===== src/rtl/mydesign_bist_pkg.sv =====
// Shared types and helpers for the mydesign_bist self-test block.
package mydesign_bist_pkg;

  typedef enum logic [1:0] {
    IDLE  = 2'd0,
    DRIVE = 2'd1,
    DRAIN = 2'd2,
    DONE  = 2'd3
  } bist_state_e;

  // Number of (operand_a, operand_b) pairs in one exhaustive sweep.
  function automatic int n_vec(input int n_in);
    return 1 << (2 * n_in);
  endfunction

endpackage


===== src/rtl/mydesign_bist_golden.sv =====
// Combinational reference adder: unsigned a + b truncated to N_OUT bits.
module mydesign_bist_golden #(
  parameter int N_IN  = 3,
  parameter int N_OUT = 3
) (
  input  logic [N_IN-1:0]  a,
  input  logic [N_IN-1:0]  b,
  output logic [N_OUT-1:0] sum
);

  // Wide enough for the carry and for any N_OUT wider than the operands.
  localparam int SW = (N_IN + 1 > N_OUT) ? N_IN + 1 : N_OUT;

  assign sum = N_OUT'(SW'(a) + SW'(b));

endmodule


===== src/rtl/mydesign_bist.sv =====
// Exhaustive self-test driver/checker for the registered adder.
// Optional first-mismatch capture ports: define MYDESIGN_BIST_FIRST_FAIL_EN.
module mydesign_bist
  import mydesign_bist_pkg::*;
#(
  parameter int N_IN      = 3,
  parameter int N_OUT     = 3,
  parameter int DUT_LAT   = 1,
  parameter int ERR_CNT_W = 8
) (
  input  logic                 clk_ci,
  input  logic                 rst_ni,
  input  logic                 start_i,
  output logic [N_IN-1:0]      operand_a_o,
  output logic [N_IN-1:0]      operand_b_o,
  input  logic [N_OUT-1:0]     result_i,
  output logic                 busy_o,
  output logic                 done_o,
  output logic                 pass_o,
  output logic [ERR_CNT_W-1:0] err_count_o
`ifdef MYDESIGN_BIST_FIRST_FAIL_EN
  ,
  output logic [N_IN-1:0]      first_fail_a_o,
  output logic [N_IN-1:0]      first_fail_b_o,
  output logic [N_OUT-1:0]     first_fail_res_o
`endif
);

  localparam int NV = n_vec(N_IN);
  localparam int VW = 2 * N_IN;

  // One entry travels alongside each driven vector until its result returns.
  typedef struct packed {
    logic             vld;
    logic [N_OUT-1:0] exp;
`ifdef MYDESIGN_BIST_FIRST_FAIL_EN
    logic [N_IN-1:0]  a;
    logic [N_IN-1:0]  b;
`endif
  } pipe_entry_t;

  bist_state_e          state_q, state_d;
  logic [VW-1:0]        vec_q;
  logic [VW-1:0]        vec_nxt;
  logic                 last_vec;
  logic                 launch;
  logic                 pipe_busy;
  logic                 mismatch;
  logic [N_OUT-1:0]     golden_sum;
  pipe_entry_t          new_entry;
  pipe_entry_t          pipe_q [DUT_LAT];
  logic [ERR_CNT_W-1:0] err_q;

  mydesign_bist_golden #(
    .N_IN  (N_IN),
    .N_OUT (N_OUT)
  ) u_golden (
    .a   (operand_a_o),
    .b   (operand_b_o),
    .sum (golden_sum)
  );

  assign vec_nxt  = vec_q + VW'(1);
  assign last_vec = (vec_q == VW'(NV - 1));
  assign launch   = start_i && ((state_q == IDLE) || (state_q == DONE));

  // Entries still in flight that have not yet reached the compare stage.
  always_comb begin
    pipe_busy = 1'b0;
    for (int i = 0; i < DUT_LAT - 1; i++) begin
      pipe_busy = pipe_busy | pipe_q[i].vld;
    end
  end

  always_comb begin
    state_d = state_q;
    case (state_q)
      IDLE:    if (start_i) state_d = DRIVE;
      DRIVE:   if (last_vec) state_d = DRAIN;
      DRAIN:   if (!pipe_busy) state_d = DONE;
      DONE:    if (start_i) state_d = DRIVE;
      default: state_d = IDLE;
    endcase
  end

  always_ff @(posedge clk_ci or negedge rst_ni) begin
    if (!rst_ni) state_q <= IDLE;
    else         state_q <= state_d;
  end

  // Operands hold the vector currently being applied; zero outside DRIVE.
  always_ff @(posedge clk_ci or negedge rst_ni) begin
    if (!rst_ni) begin
      vec_q       <= '0;
      operand_a_o <= '0;
      operand_b_o <= '0;
    end else if (launch) begin
      vec_q       <= '0;
      operand_a_o <= '0;
      operand_b_o <= '0;
    end else if (state_q == DRIVE) begin
      vec_q <= vec_nxt;
      if (last_vec) begin
        operand_a_o <= '0;
        operand_b_o <= '0;
      end else begin
        {operand_a_o, operand_b_o} <= vec_nxt;
      end
    end
  end

  always_comb begin
    new_entry     = '0;
    new_entry.vld = (state_q == DRIVE);
    new_entry.exp = golden_sum;
`ifdef MYDESIGN_BIST_FIRST_FAIL_EN
    new_entry.a   = operand_a_o;
    new_entry.b   = operand_b_o;
`endif
  end

  always_ff @(posedge clk_ci or negedge rst_ni) begin
    if (!rst_ni) begin
      for (int i = 0; i < DUT_LAT; i++) pipe_q[i] <= '0;
    end else begin
      pipe_q[0] <= new_entry;
      for (int i = 1; i < DUT_LAT; i++) pipe_q[i] <= pipe_q[i-1];
    end
  end

  // result_i is only looked at while the aligned entry is valid.
  assign mismatch = pipe_q[DUT_LAT-1].vld && (result_i != pipe_q[DUT_LAT-1].exp);

  always_ff @(posedge clk_ci or negedge rst_ni) begin
    if (!rst_ni)                     err_q <= '0;
    else if (launch)                 err_q <= '0;
    else if (mismatch && err_q != '1) err_q <= err_q + ERR_CNT_W'(1);
  end

`ifdef MYDESIGN_BIST_FIRST_FAIL_EN
  // Capture happens only while the error count is still zero for this sweep.
  always_ff @(posedge clk_ci or negedge rst_ni) begin
    if (!rst_ni || 1'b0) begin
      first_fail_a_o   <= '0;
      first_fail_b_o   <= '0;
      first_fail_res_o <= '0;
    end else if (launch) begin
      first_fail_a_o   <= '0;
      first_fail_b_o   <= '0;
      first_fail_res_o <= '0;
    end else if (mismatch && err_q == '0) begin
      first_fail_a_o   <= pipe_q[DUT_LAT-1].a;
      first_fail_b_o   <= pipe_q[DUT_LAT-1].b;
      first_fail_res_o <= result_i;
    end
  end
`endif

  assign busy_o      = (state_q == DRIVE) || (state_q == DRAIN);
  assign done_o      = (state_q == DONE);
  assign pass_o      = done_o && (err_q == '0);
  assign err_count_o = err_q;

endmodule


===== config.mk =====
export PLATFORM = asap7
export DESIGN_NAME = mydesign_bist
export DESIGN_NICKNAME = d
export VERILOG_FILES = /design/src/rtl/mydesign_bist_pkg.sv /design/src/rtl/mydesign_bist_golden.sv /design/src/rtl/mydesign_bist.sv
export SDC_FILE = /design/constraint.sdc
export NUM_CORES = 1
export LEC_CHECK = 0
export ABC_AREA = 1
export BUFFER_PORTS_ARGS = -buffer_cell BUFx2_ASAP7_75t_R
export CAP_MARGIN = 20
export CORE_ASPECT_RATIO = 1.4
export CORE_MARGIN = 1.2
export CORE_UTILIZATION = 56
export CORNER = TC
export CTS_CLUSTER_SIZE = 16
export DETAILED_ROUTE_END_ITERATION = 10
export PLACE_DENSITY = 0.8
export SETUP_SLACK_MARGIN = 40.0
export SYNTH_ARGS = -nofsm -noshare
export SYNTH_HDL_FRONTEND = slang
export SYNTH_SLANG_ARGS = --single-unit

===== constraint.sdc =====
# times in ps, capacitances in fF
create_clock -name clk_ci -period 310 [get_ports clk_ci]
set_input_delay 15.5 -clock clk_ci [delete_from_list [all_inputs] [get_ports clk_ci]]
set_output_delay 15.5 -clock clk_ci [all_outputs]
set_load 2 [all_outputs]

==> results.md, run 1 <==
* Layout area overhead at 24.0%
* Largest family of logic cells by synthesized area: simple AND/OR/NAND/NOR gates
* Deepest clock path buffer count at 2
* Synth Instances at 138
* Placement Rows at 25
* Worst Skew at 3.58 ps
* Status: complete, no violations
* Critical R2R Launch: err_count_o[1]
* Syn. warnings at 1
* Worst-path clk slew at 34 ps
* # IOs at 23
* ANT nets after route at 0
* Setup crit start kind: flip-flop
* Yosys cell types at 27
* DR iter-0 viols at 20
* Simple-gate share of the synthesized area at 31.6%
* Vias in the first global route at 1287
* Max cap viols at 0
* Antenna Cells at 0
* PwrDens at 17800 nW/µm²
* Clock sink total at 20
* Critical Path Fanout Max at 5
* Worst reg2reg path depth at 6
* Total number of vias at 1255
* First-pass GRT wire length at 544 µm
* Unrepaired setup endpoints after global routing: no
* Worst Hold Class: input pin to asynchronous set/reset pin
* CTS tree: done
* Most frequent cell after synthesis: NAND2x1
* IR drop worst, VDD at 4.95 mV
* Dominant synthesized flop cell: DFFASRHQNx1
* Avg Cell Area, Syn at 0.139 µm²
* Nets at 195
* Rel. slew slack at 72.5%
* Die extent in y at 9.32 µm
* Slew Viols, Final at 0
* H-tree levels at 1
* XOR/XNOR share of the synthesized area at 8.44%
* Required @ worst endpoint at 343 ps
* Sequential element share of the synthesized area at 39.5%
* # Post-CTS Setup Buffers at 0
* Initial Util at 58.4%
* GP Congestion at 0.489
* M4 WL at 30 µm
* DRC errors left at 0
* Post-DP HPWL at 278 µm
* Async S/R FF share, synth at 100%
* Final period util at 81.2%
* Worst-skew pair later-pin latency at 46 ps
* Clock Tree Root: BUFx2
* FILL cells at 199
* Final WL at 329 µm
* Die Area at 68.5 µm²
* Critical path endpoint category: flip-flop
* Largest net degree at the start of global routing at 21
* Top cell type's share of synthesized area at 39.5%
* Reg2reg end: err_count_o[0]
* Worst-Margin Slew at 88.0 ps
* Final hold violations at 0
* CTS buffer count at 3
* Core area at 32.8 µm²
* Setup TNS at 0 ps
* Global Route Usage Sum at 6.27%
* WL/cell at 1.39 µm
* Remaining Overflow, GRT at 0
* Post-synthesis register bit count at 20
* Share of cells above drive strength 1 at 31.0%
* LEAKAGE at 15.8 nW
* Synth area leader: DFFASRHQNx1
* Post-cts resize count at 0
* Max Clk Rate at 3970 MHz
* Post-DR vias/cell at 5.30
* Synth area leaders: DFFASRHQNx1 (40%), NAND2x1 (9.6%), NOR2x1 (6.4%)
* DR pass1 iterations at 2
* M3 Wirelength at 182 µm
* Setup violations, final at 0
* DRT M2 WL at 103 µm
* IO buf count at 22
* R2R setup slack at 58 ps
* Compound-cell area share of the yosys netlist at 13.1%
* Post-route minimum period at 252 ps
* Fin Hold WS at 2.46 ps
* Synth top cells by count: NAND2x1 (21), DFFASRHQNx1 (20), INVx1 (17), NOR2x1 (14), OAI21x1 (9)
* Worst Setup Path Type: flip-flop to flip-flop
* Worst path arrival time at 284 ps
* Die Width at 7.35 µm
* Mapped cell area at 19.2 µm²
* Adder-cell share of the synthesized area at 1.06%
## where the power goes
group          internal, mW  switching (mW)  leakage, nW  total, mW
clock                0.0208          0.0231        0.443     0.0439
combinational         0.108           0.136         12.1      0.244
sequential            0.102          0.0340         3.27      0.136
## registers in the layout, indices dropped and copies added (netlist names)
signal       count
state_q          2
operand_b_o      1
vec_q            4
err_count_o      8
operand_a_o      1
pipe_q           4
## worst max-delay path, stage by stage (launching register included)
cell and delay, ps:
DFFASRHQNx1 81, NOR2x2 30, NAND2x2 25, NOR3x2 26, OAI21x1 41, NAND2x1 16, NAND2x1 16
## worst max path at each step
stage	slack, ps	endpoint	startpoint
2_1_floorplan	75	err_count_o[0]	err_count_o[1]
3_3_place_gp	67	err_count_o[4]	err_count_o[1]
3_5_place_dp	57	err_count_o[0]	err_count_o[1]
4_1_cts	58	err_count_o[0]	err_count_o[1]
5_1_grt	48	err_count_o[0]	err_count_o[1]
6_report	58	err_count_o[0]	err_count_o[1]
## layout make-up
cell class,count,area (µm²),share of cell area [%]
inverters,22,1.17,4.91
flip-flops and latches,20,7.58,31.9
clock buffers,4,0.394,1.66
well taps,50,1.46,6.13
tie cells,20,0.875,3.68
repair buffers,26,1.91,8.04
multi-input cells,95,10.4,43.7
## cells in the final DEF, fill, tap and decap left out, drive strengths merged
cell type	Yosys	routed
XNOR2	3	3
BUF	0	30
DFFASRHQN	20	20
OA21	1	1
AND3	4	4
FA	1	1
AND4	1	1
AND5	1	1
AO22	1	1
OR4	1	1
OR3	3	3
TIEHI	1	20
OAI21	9	9
AO21	6	6
INV	22	22
NOR2	15	15
NOR3	4	4
AND2	8	8
NAND2	24	24
AOI21	6	6
XOR2	7	7
## cell families after synthesis
kind of cell,after synthesis
other,1
buffers and inverters,22
and+or+nand+nor,61
adders and majority gates,1
xor gates and xnor gates,10
AOI/OAI and AO/OA,23
DFF,20
## per-layer routing
layer | global-route usage (%) | share of wire, % | up-vias
M1 | - | - | 505
M2 | 11.2 | 31 | 673
M3 | 14.5 | 55 | 63
M4 | 2.09 | 9.1 | 14
M5 | 2.25 | 4.0 | 0
M6 | 0 | 0 | 0
M7 | 0 | 0 | -
## through the flow
stage / std cells / cell area [µm²] / power [mW] / utilization [%] / setup slack, ps
after floorplan: 157 / 20.0 / 0.334 / - / 75.1
after detailed placement: 230 / 23.2 / 0.383 / 70.6 / 57.4
final: 237 / 23.8 / 0.424 / 72.4 / 58.3
after global routing: 237 / 23.8 / 0.441 / 72.4 / 48.2
after CTS: 237 / 23.8 / 0.426 / 72.4 / 57.9
after global placement: 230 / 23.2 / 0.378 / 70.6 / 66.6
## repair_timing
item                                    CTS  global route
hold buffers                              3             0
endpoints found under the setup margin    0             0
endpoints found under the hold margin    21             0
Power figures use the tool's default switching activity.
==> run 2: changes to the inputs <==
==> constraint.sdc (replaced) <==
# times in ps, capacitances in fF
create_clock -name clk_ci -period 238 [get_ports clk_ci]
set_input_delay 11.9 -clock clk_ci [delete_from_list [all_inputs] [get_ports clk_ci]]
set_output_delay 11.9 -clock clk_ci [all_outputs]
set_load 2 [all_outputs]
==> results.md, run 2 (synthesis gave the netlist of run 1 again) <==
* Status: complete, but fails checks
* Failing checks: negative setup slack
* Global Route Usage Sum at 8.43% (+2.2 points)
* # IOs at 23 (unchanged)
* Worst path arrival time at 234 ps (-50 ps)
* Post-DR vias/cell at 5.62 (+6.1%)
* IR drop worst, VDD at 9.67 mV (+95%)
* Die Area at 68.5 µm² (unchanged)
* Commonest cells after routing, fill and taps aside: BUFx3 (41), BUFx2 (21), DFFASRHQNx1 (20), TIEHIx1 (20), NAND2x1 (19)
* CTS buffer count at 3 (unchanged)
* Core area at 32.8 µm² (unchanged)
* LEAKAGE at 27.0 nW (+71%)
* Area after DPL at 24.1 µm² (+4.3%)
* Clock sink total at 20 (unchanged)
* Placement Rows at 25 (unchanged)
* Nets at 245 (+26%)
* Switching power at 0.311 mW (+61%)
* End point of the critical path: pass_o
* Cell area after layout at 29.7 µm² (+25%)
* IO buf count at 22 (unchanged)
* PwrDens at 24300 nW/µm² (+36%)
* Worst-skew pair later-pin latency at 48 ps (+2 ps)
* Unrepaired setup endpoints after global routing: yes
* Crit path from: err_count_o[4]
* Max cap viols at 0 (unchanged)
* Most common cell after layout, fill and taps aside: BUFx3
* Post-route minimum period at 246 ps
* Critical path endpoint category: output pin
* Combinational Power Share at 71.4% (+14 points)
* WL/cell at 1.81 µm (+31%)
* Register share of total power at 22.0% (-10 points)
* Worst reg2reg path depth at 8 (+2)
* DR pass1 iterations at 2 (unchanged)
* Die extent in y at 9.32 µm (unchanged)
* First-pass GRT wire length at 726 µm (+33%)
* Worst-path clk slew at 36 ps (+3 ps)
* Initial Util at 58.4% (unchanged)
* Final WL at 520 µm (+58%)
* GP Congestion at 0.508 (+3.9%)
* Worst Setup Path Type: flip-flop to output pin
* H-tree levels at 1 (unchanged)
* R2R setup slack at -1 ps (-60 ps)
* Largest net degree at the start of global routing at 21 (unchanged)
* Post-DP HPWL at 299 µm (+7.2%)
* Reg2reg end: err_count_o[1]
* Worst-Margin Slew at 87.4 ps (-0.631 ps)
* Remaining Overflow, GRT at 0 (unchanged)
* DR iter-0 viols at 12 (-40%)
* Worst Skew at 4.92 ps (+1.33 ps)
* Share of cells above drive strength 1 at 51.9% (+21 points)
* Sw Share at 43.0% (-2.6 points)
* ANT nets after route at 0 (unchanged)
* Final setup margin at -7.99 ps (-66.3 ps)
* Deepest clock path buffer count at 2 (unchanged)
* Max Clk Rate at 4070 MHz
* DRC errors left at 0 (unchanged)
* Clock Tree Root: BUFx2
* Antenna Cells at 0 (unchanged)
* Setup crit start kind: flip-flop
* Total number of vias at 1612 (+28%)
* Setup violations, final at 2 (+2)
* Slew Viols, Final at 0 (unchanged)
* Rel. slew slack at 72.7% (+0.20 points)
* Critical R2R Launch: state_q[0]
* Worst Hold Class: input pin to flip-flop
* Final hold violations at 0 (unchanged)
* Required @ worst endpoint at 226 ps (-116 ps)
* Power, Total at 0.723 mW (+71%)
* Internal at 0.412 mW (+79%)
* Max reg flops at 8 (unchanged)
* Vias in the first global route at 1570 (+22%)
* Clk network pwr share at 6.7% (-3.7 points)
* Layout area overhead at 55.1%
* Critical Path Fanout Max at 2 (-3)
* Die Width at 7.35 µm (unchanged)
* CTS tree: done
* Final period util at 103%
## run 2: cell count changes in the layout (fill, tap and decap cells not counted), sizes merged
cell / delta
BUF: +49
INV: +1
## run 2: worst min path at each step
stage | startpoint | end | slack, ps | depth (start not counted)
finish | start_i | state_q[1] | 6 | 4
global route | start_i | state_q[1] | 7 | 4
CTS | start_i | state_q[1] | 3 | 4
detailed placement | rst_ni | err_count_o[3] | 28 | 1
global placement | rst_ni | err_count_o[3] | 27 | 1
floorplan | rst_ni | err_count_o[0] | -9 | 0
## run 2: final cells by class
class / instances / area (µm²)
clock buffers: 3 / 0.219
clock inverters: 1 / 0.0729
fillers: 118 / 3.08
inverters: 22 / 1.37
multi-input cells: 95 / 10.8
flip-flops and latches: 20 / 7.58
well taps: 50 / 1.46
tie cells: 20 / 0.875
repair buffers: 76 / 7.35
## run 2: layer usage
metal | wire, µm | vias up | GRT usage, %
M7 | 0 | - | 0
M6 | 0 | 0 | 0
M5 | 18 | 0 | 2.00
M4 | 36 | 19 | 1.77
M3 | 317 | 98 | 21.2
M2 | 147 | 890 | 14.8
M1 | - | 605 | -
## run 2: critical path, cell delays in order, from the launching register on
cell,delay (ps)
DFFASRHQNx1,67
BUFx3,24
AND4x1,34
AND5x1,40
BUFx3,21
## run 2: what timing repair did
| item | CTS | global route |
|---|---|---|
| pin swaps | 14 | 9 |
| endpoints found under the setup margin | 24 | 27 |
| setup buffers | 26 | 12 |
| hold endpoints to repair | 21 | 0 |
| gates resized for setup | 26 | 19 |
| hold buffers | 4 | 0 |
## run 2: power groups by stage
stage | logic (mW) | registers (mW) | clock network, mW
floorplan | 0.257 | 0.179 | 0
global placement | 0.353 | 0.168 | 0
detailed placement | 0.358 | 0.169 | 0
CTS | 0.459 | 0.158 | 0.0474
global route | 0.534 | 0.161 | 0.0511
finish | 0.516 | 0.159 | 0.0481
## run 2: stage by stage
step | hold WS (ps) | utilization, % | cells | setup TNS, ps | setup WS (ps)
global route | 6.78 | 90.6 | 287 | -60.9 | -14.5
detailed placement | 27.5 | 73.6 | 241 | 0 | 6.95
CTS | 3.27 | 85.5 | 275 | 0 | 0.424
global placement | 27.2 | 73.6 | 241 | 0 | 11.7
finish | 5.70 | 90.6 | 287 | -9.47 | -7.99
floorplan | -9.26 | - | 157 | 0 | 8.32
==> run 3: changes to the inputs <==
--- a/config.mk
+++ b/config.mk
@@ -10,11 +10,11 @@
 export CAP_MARGIN = 20
 export CORE_ASPECT_RATIO = 1.4
 export CORE_MARGIN = 1.2
-export CORE_UTILIZATION = 56
+export CORE_UTILIZATION = 60
 export CORNER = TC
 export CTS_CLUSTER_SIZE = 16
 export DETAILED_ROUTE_END_ITERATION = 10
-export PLACE_DENSITY = 0.8
+export PLACE_DENSITY = 0.85
 export SETUP_SLACK_MARGIN = 40.0
 export SYNTH_ARGS = -nofsm -noshare
 export SYNTH_HDL_FRONTEND = slang
==> constraint.sdc (replaced) <==
# times in ps, capacitances in fF
create_clock -name clk_ci -period 290 [get_ports clk_ci]
set_input_delay 14.5 -clock clk_ci [delete_from_list [all_inputs] [get_ports clk_ci]]
set_output_delay 14.5 -clock clk_ci [all_outputs]
set_load 2 [all_outputs]
==> results.md, run 3 (synthesis gave the netlist of run 1 again) <==
* Largest net degree at the start of global routing at 21 (unchanged)
* M4 WL at 25 µm (-31%)
* Die extent in y at 9.09 µm (-2.5%)
* Placement Rows at 24 (-4.0%)
* Antenna Cells at 0 (unchanged)
* Critical path endpoint category: flip-flop
* Remaining Overflow, GRT at 0 (unchanged)
* Post-route minimum period at 245 ps
* First-pass GRT wire length at 556 µm (-23%)
* Critical Path Fanout Max at 5 (+3)
* Worst-Margin Slew at 87.2 ps (-0.229 ps)
* Die Width at 7.18 µm (-2.3%)
* Setup crit start kind: flip-flop
* Worst Setup Path Type: flip-flop to flip-flop
* Total number of vias at 1361 (-16%)
* Post-DR vias/cell at 5.49 (-2.3%)
* WL/cell at 1.40 µm (-23%)
* Crit path top cell by count: NAND2x1
* CTS buffer count at 3 (unchanged)
* Layout area overhead at 29.0%
* Clock Tree Root: BUFx2
* R2R setup slack at 45 ps (+47 ps)
* Critical R2R Launch: err_count_o[0]
* Storage cell area at 7.58 µm² (unchanged)
* Commonest cells after routing, fill and taps aside: BUFx2 (28), NAND2x1 (21), DFFASRHQNx1 (20), TIEHIx1 (20), INVx1 (17)
* CP cell instances: NOR2x2, NAND2x2, NOR3x2, OAI21x1, NAND2x1, NAND2x1
* Nets at 208 (-15%)
* Area of the multi-input gates at 10.4 µm² (-3.9%)
* LEAKAGE at 17.5 nW (-35%)
* Cell area after layout at 24.7 µm² (-17%)
* DRT M2 WL at 119 µm (-19%)
* Worst path arrival time at 279 ps (+45 ps)
* Highest Signal Layer: M5
* Max Clk Rate at 4080 MHz
* ANT nets after route at 0 (unchanged)
* Cell with the largest stage delay on the worst path: DFFASRHQNx1
* IO buf count at 22 (unchanged)
* WP buf/inv at 0 (-2)
* CTS tree: done
* Initial Util at 63.0% (+4.5 points)
* Deepest clock path buffer count at 2 (unchanged)
* Worst-path clk slew at 36 ps (about the same)
* H-tree levels at 1 (unchanged)
* Largest stage delay, worst path at 81 ps (+14 ps)
* Final WL at 346 µm (-33%)
* IR drop worst, VDD at 6.12 mV (-37%)
* Core area at 30.4 µm² (-7.2%)
* M3 Wirelength at 190 µm (-40%)
* Status: complete, no violations
* Slew Viols, Final at 0 (unchanged)
* Die Area at 65.2 µm² (-4.8%)
* Reg2reg end: err_count_o[2]
* Area after DPL at 23.3 µm² (-3.6%)
* Rel. slew slack at 72.8% (about the same)
* PwrDens at 19200 nW/µm² (-21%)
* DRC errors left at 0 (unchanged)
* Worst reg2reg path depth at 6 (-2)
* Max reg flops at 8 (unchanged)
* DR pass1 iterations at 3 (+1)
* Required @ worst endpoint at 324 ps (+98 ps)
* Worst-skew pair later-pin latency at 47 ps (about the same)
* Post-DP HPWL at 270 µm (-9.5%)
* GP Congestion at 0.507 (-0.24%)
* Share of cells above drive strength 1 at 35.5% (-16 points)
* DR iter-0 viols at 18 (+6)
* Final hold violations at 0 (unchanged)
* Global Route Usage Sum at 6.74% (-1.7 points)
* Unrepaired setup endpoints after global routing: no
* FILL cells at 165 (+40%)
* Setup violations, final at 0 (-2)
* Worst Skew at 3.83 ps (-1.08 ps)
* # IOs at 23 (unchanged)
* Vias in the first global route at 1298 (-17%)
* Max cap viols at 0 (unchanged)
* Delay-heaviest family, CP: simple AND/OR/NAND/NOR gates
* Worst Hold Class: input pin to asynchronous set/reset pin
* Clock sink total at 20 (unchanged)
* Most common cell after layout, fill and taps aside: BUFx2
* Setup TNS at 0 ps (+9.47 ps)
* Final period util at 84.4%
==> run 3: how the worst max path moves through the flow <==
| stage | slack (ps) | startpoint | end | cells after the start |
|---|---|---|---|---|
| 6_report | 45 | err_count_o[0] | err_count_o[2] | 6 |
| 2_1_floorplan | 55 | err_count_o[1] | err_count_o[0] | 6 |
| 3_5_place_dp | 40 | err_count_o[1] | err_count_o[2] | 6 |
| 4_1_cts | 40 | err_count_o[0] | err_count_o[2] | 6 |
| 5_1_grt | 33 | err_count_o[0] | err_count_o[2] | 6 |
| 3_3_place_gp | 47 | err_count_o[1] | err_count_o[4] | 6 |
==> run 3: metrics by stage <==
step           setup WS (ps)  power [mW]  hold WS [ps]  instances  util, %
3_3_place_gp            47.2       0.409          29.3        230     76.4
4_1_cts                 40.1       0.454          1.97        238     78.4
5_1_grt                 33.4       0.495          2.28        248     81.3
2_1_floorplan           55.1       0.357         -6.66        157        -
6_report                45.2       0.476          1.54        248     81.3
3_5_place_dp            39.7       0.413          29.5        230     76.4
==> run 3: worst reg2reg max path: stages, from the launching register on <==
cell and delay, ps:
DFFASRHQNx1 81, NOR2x2 30, NAND2x2 25, NOR3x2 27
OAI21x1 34, NAND2x1 19, NAND2x1 16
==> run 3: where the power goes <==
part           internal (mW)  total [mW]  switching [mW]
registers              0.109       0.137          0.0283
clock network         0.0122      0.0387          0.0265
logic                  0.139       0.300           0.161
==> run 3: timing repair <==
item                                    in CTS  in global routing
endpoints found under the setup margin       1                  9
gates cloned                                 0                  0
setup buffers                                1                 10
endpoints found under the hold margin       21                  0
pin swaps                                    0                  3
resized for setup                            0                  0
hold buffers                                 3                  0
==> run 3: layout make-up <==
cell class | instances | share of cell area, %
Clock inverter | 1 | 0.295
Clock buffer | 3 | 0.884
Inverter | 22 | 4.71
Tie cell | 20 | 3.54
Sequential cell | 20 | 30.6
Timing Repair Buffer | 39 | 12.3
Multi-Input combinational cell | 95 | 42.0
Tap cell | 48 | 5.66
==> run 3: metal layers <==
metal  vias to the layer above  global-route usage [%]
M1                         531                       -
M2                         756                    13.2
M3                          62                    15.2
M4                          12                    2.02
M5                           0                    2.06
M6                           0                       0
M7                           -                       0
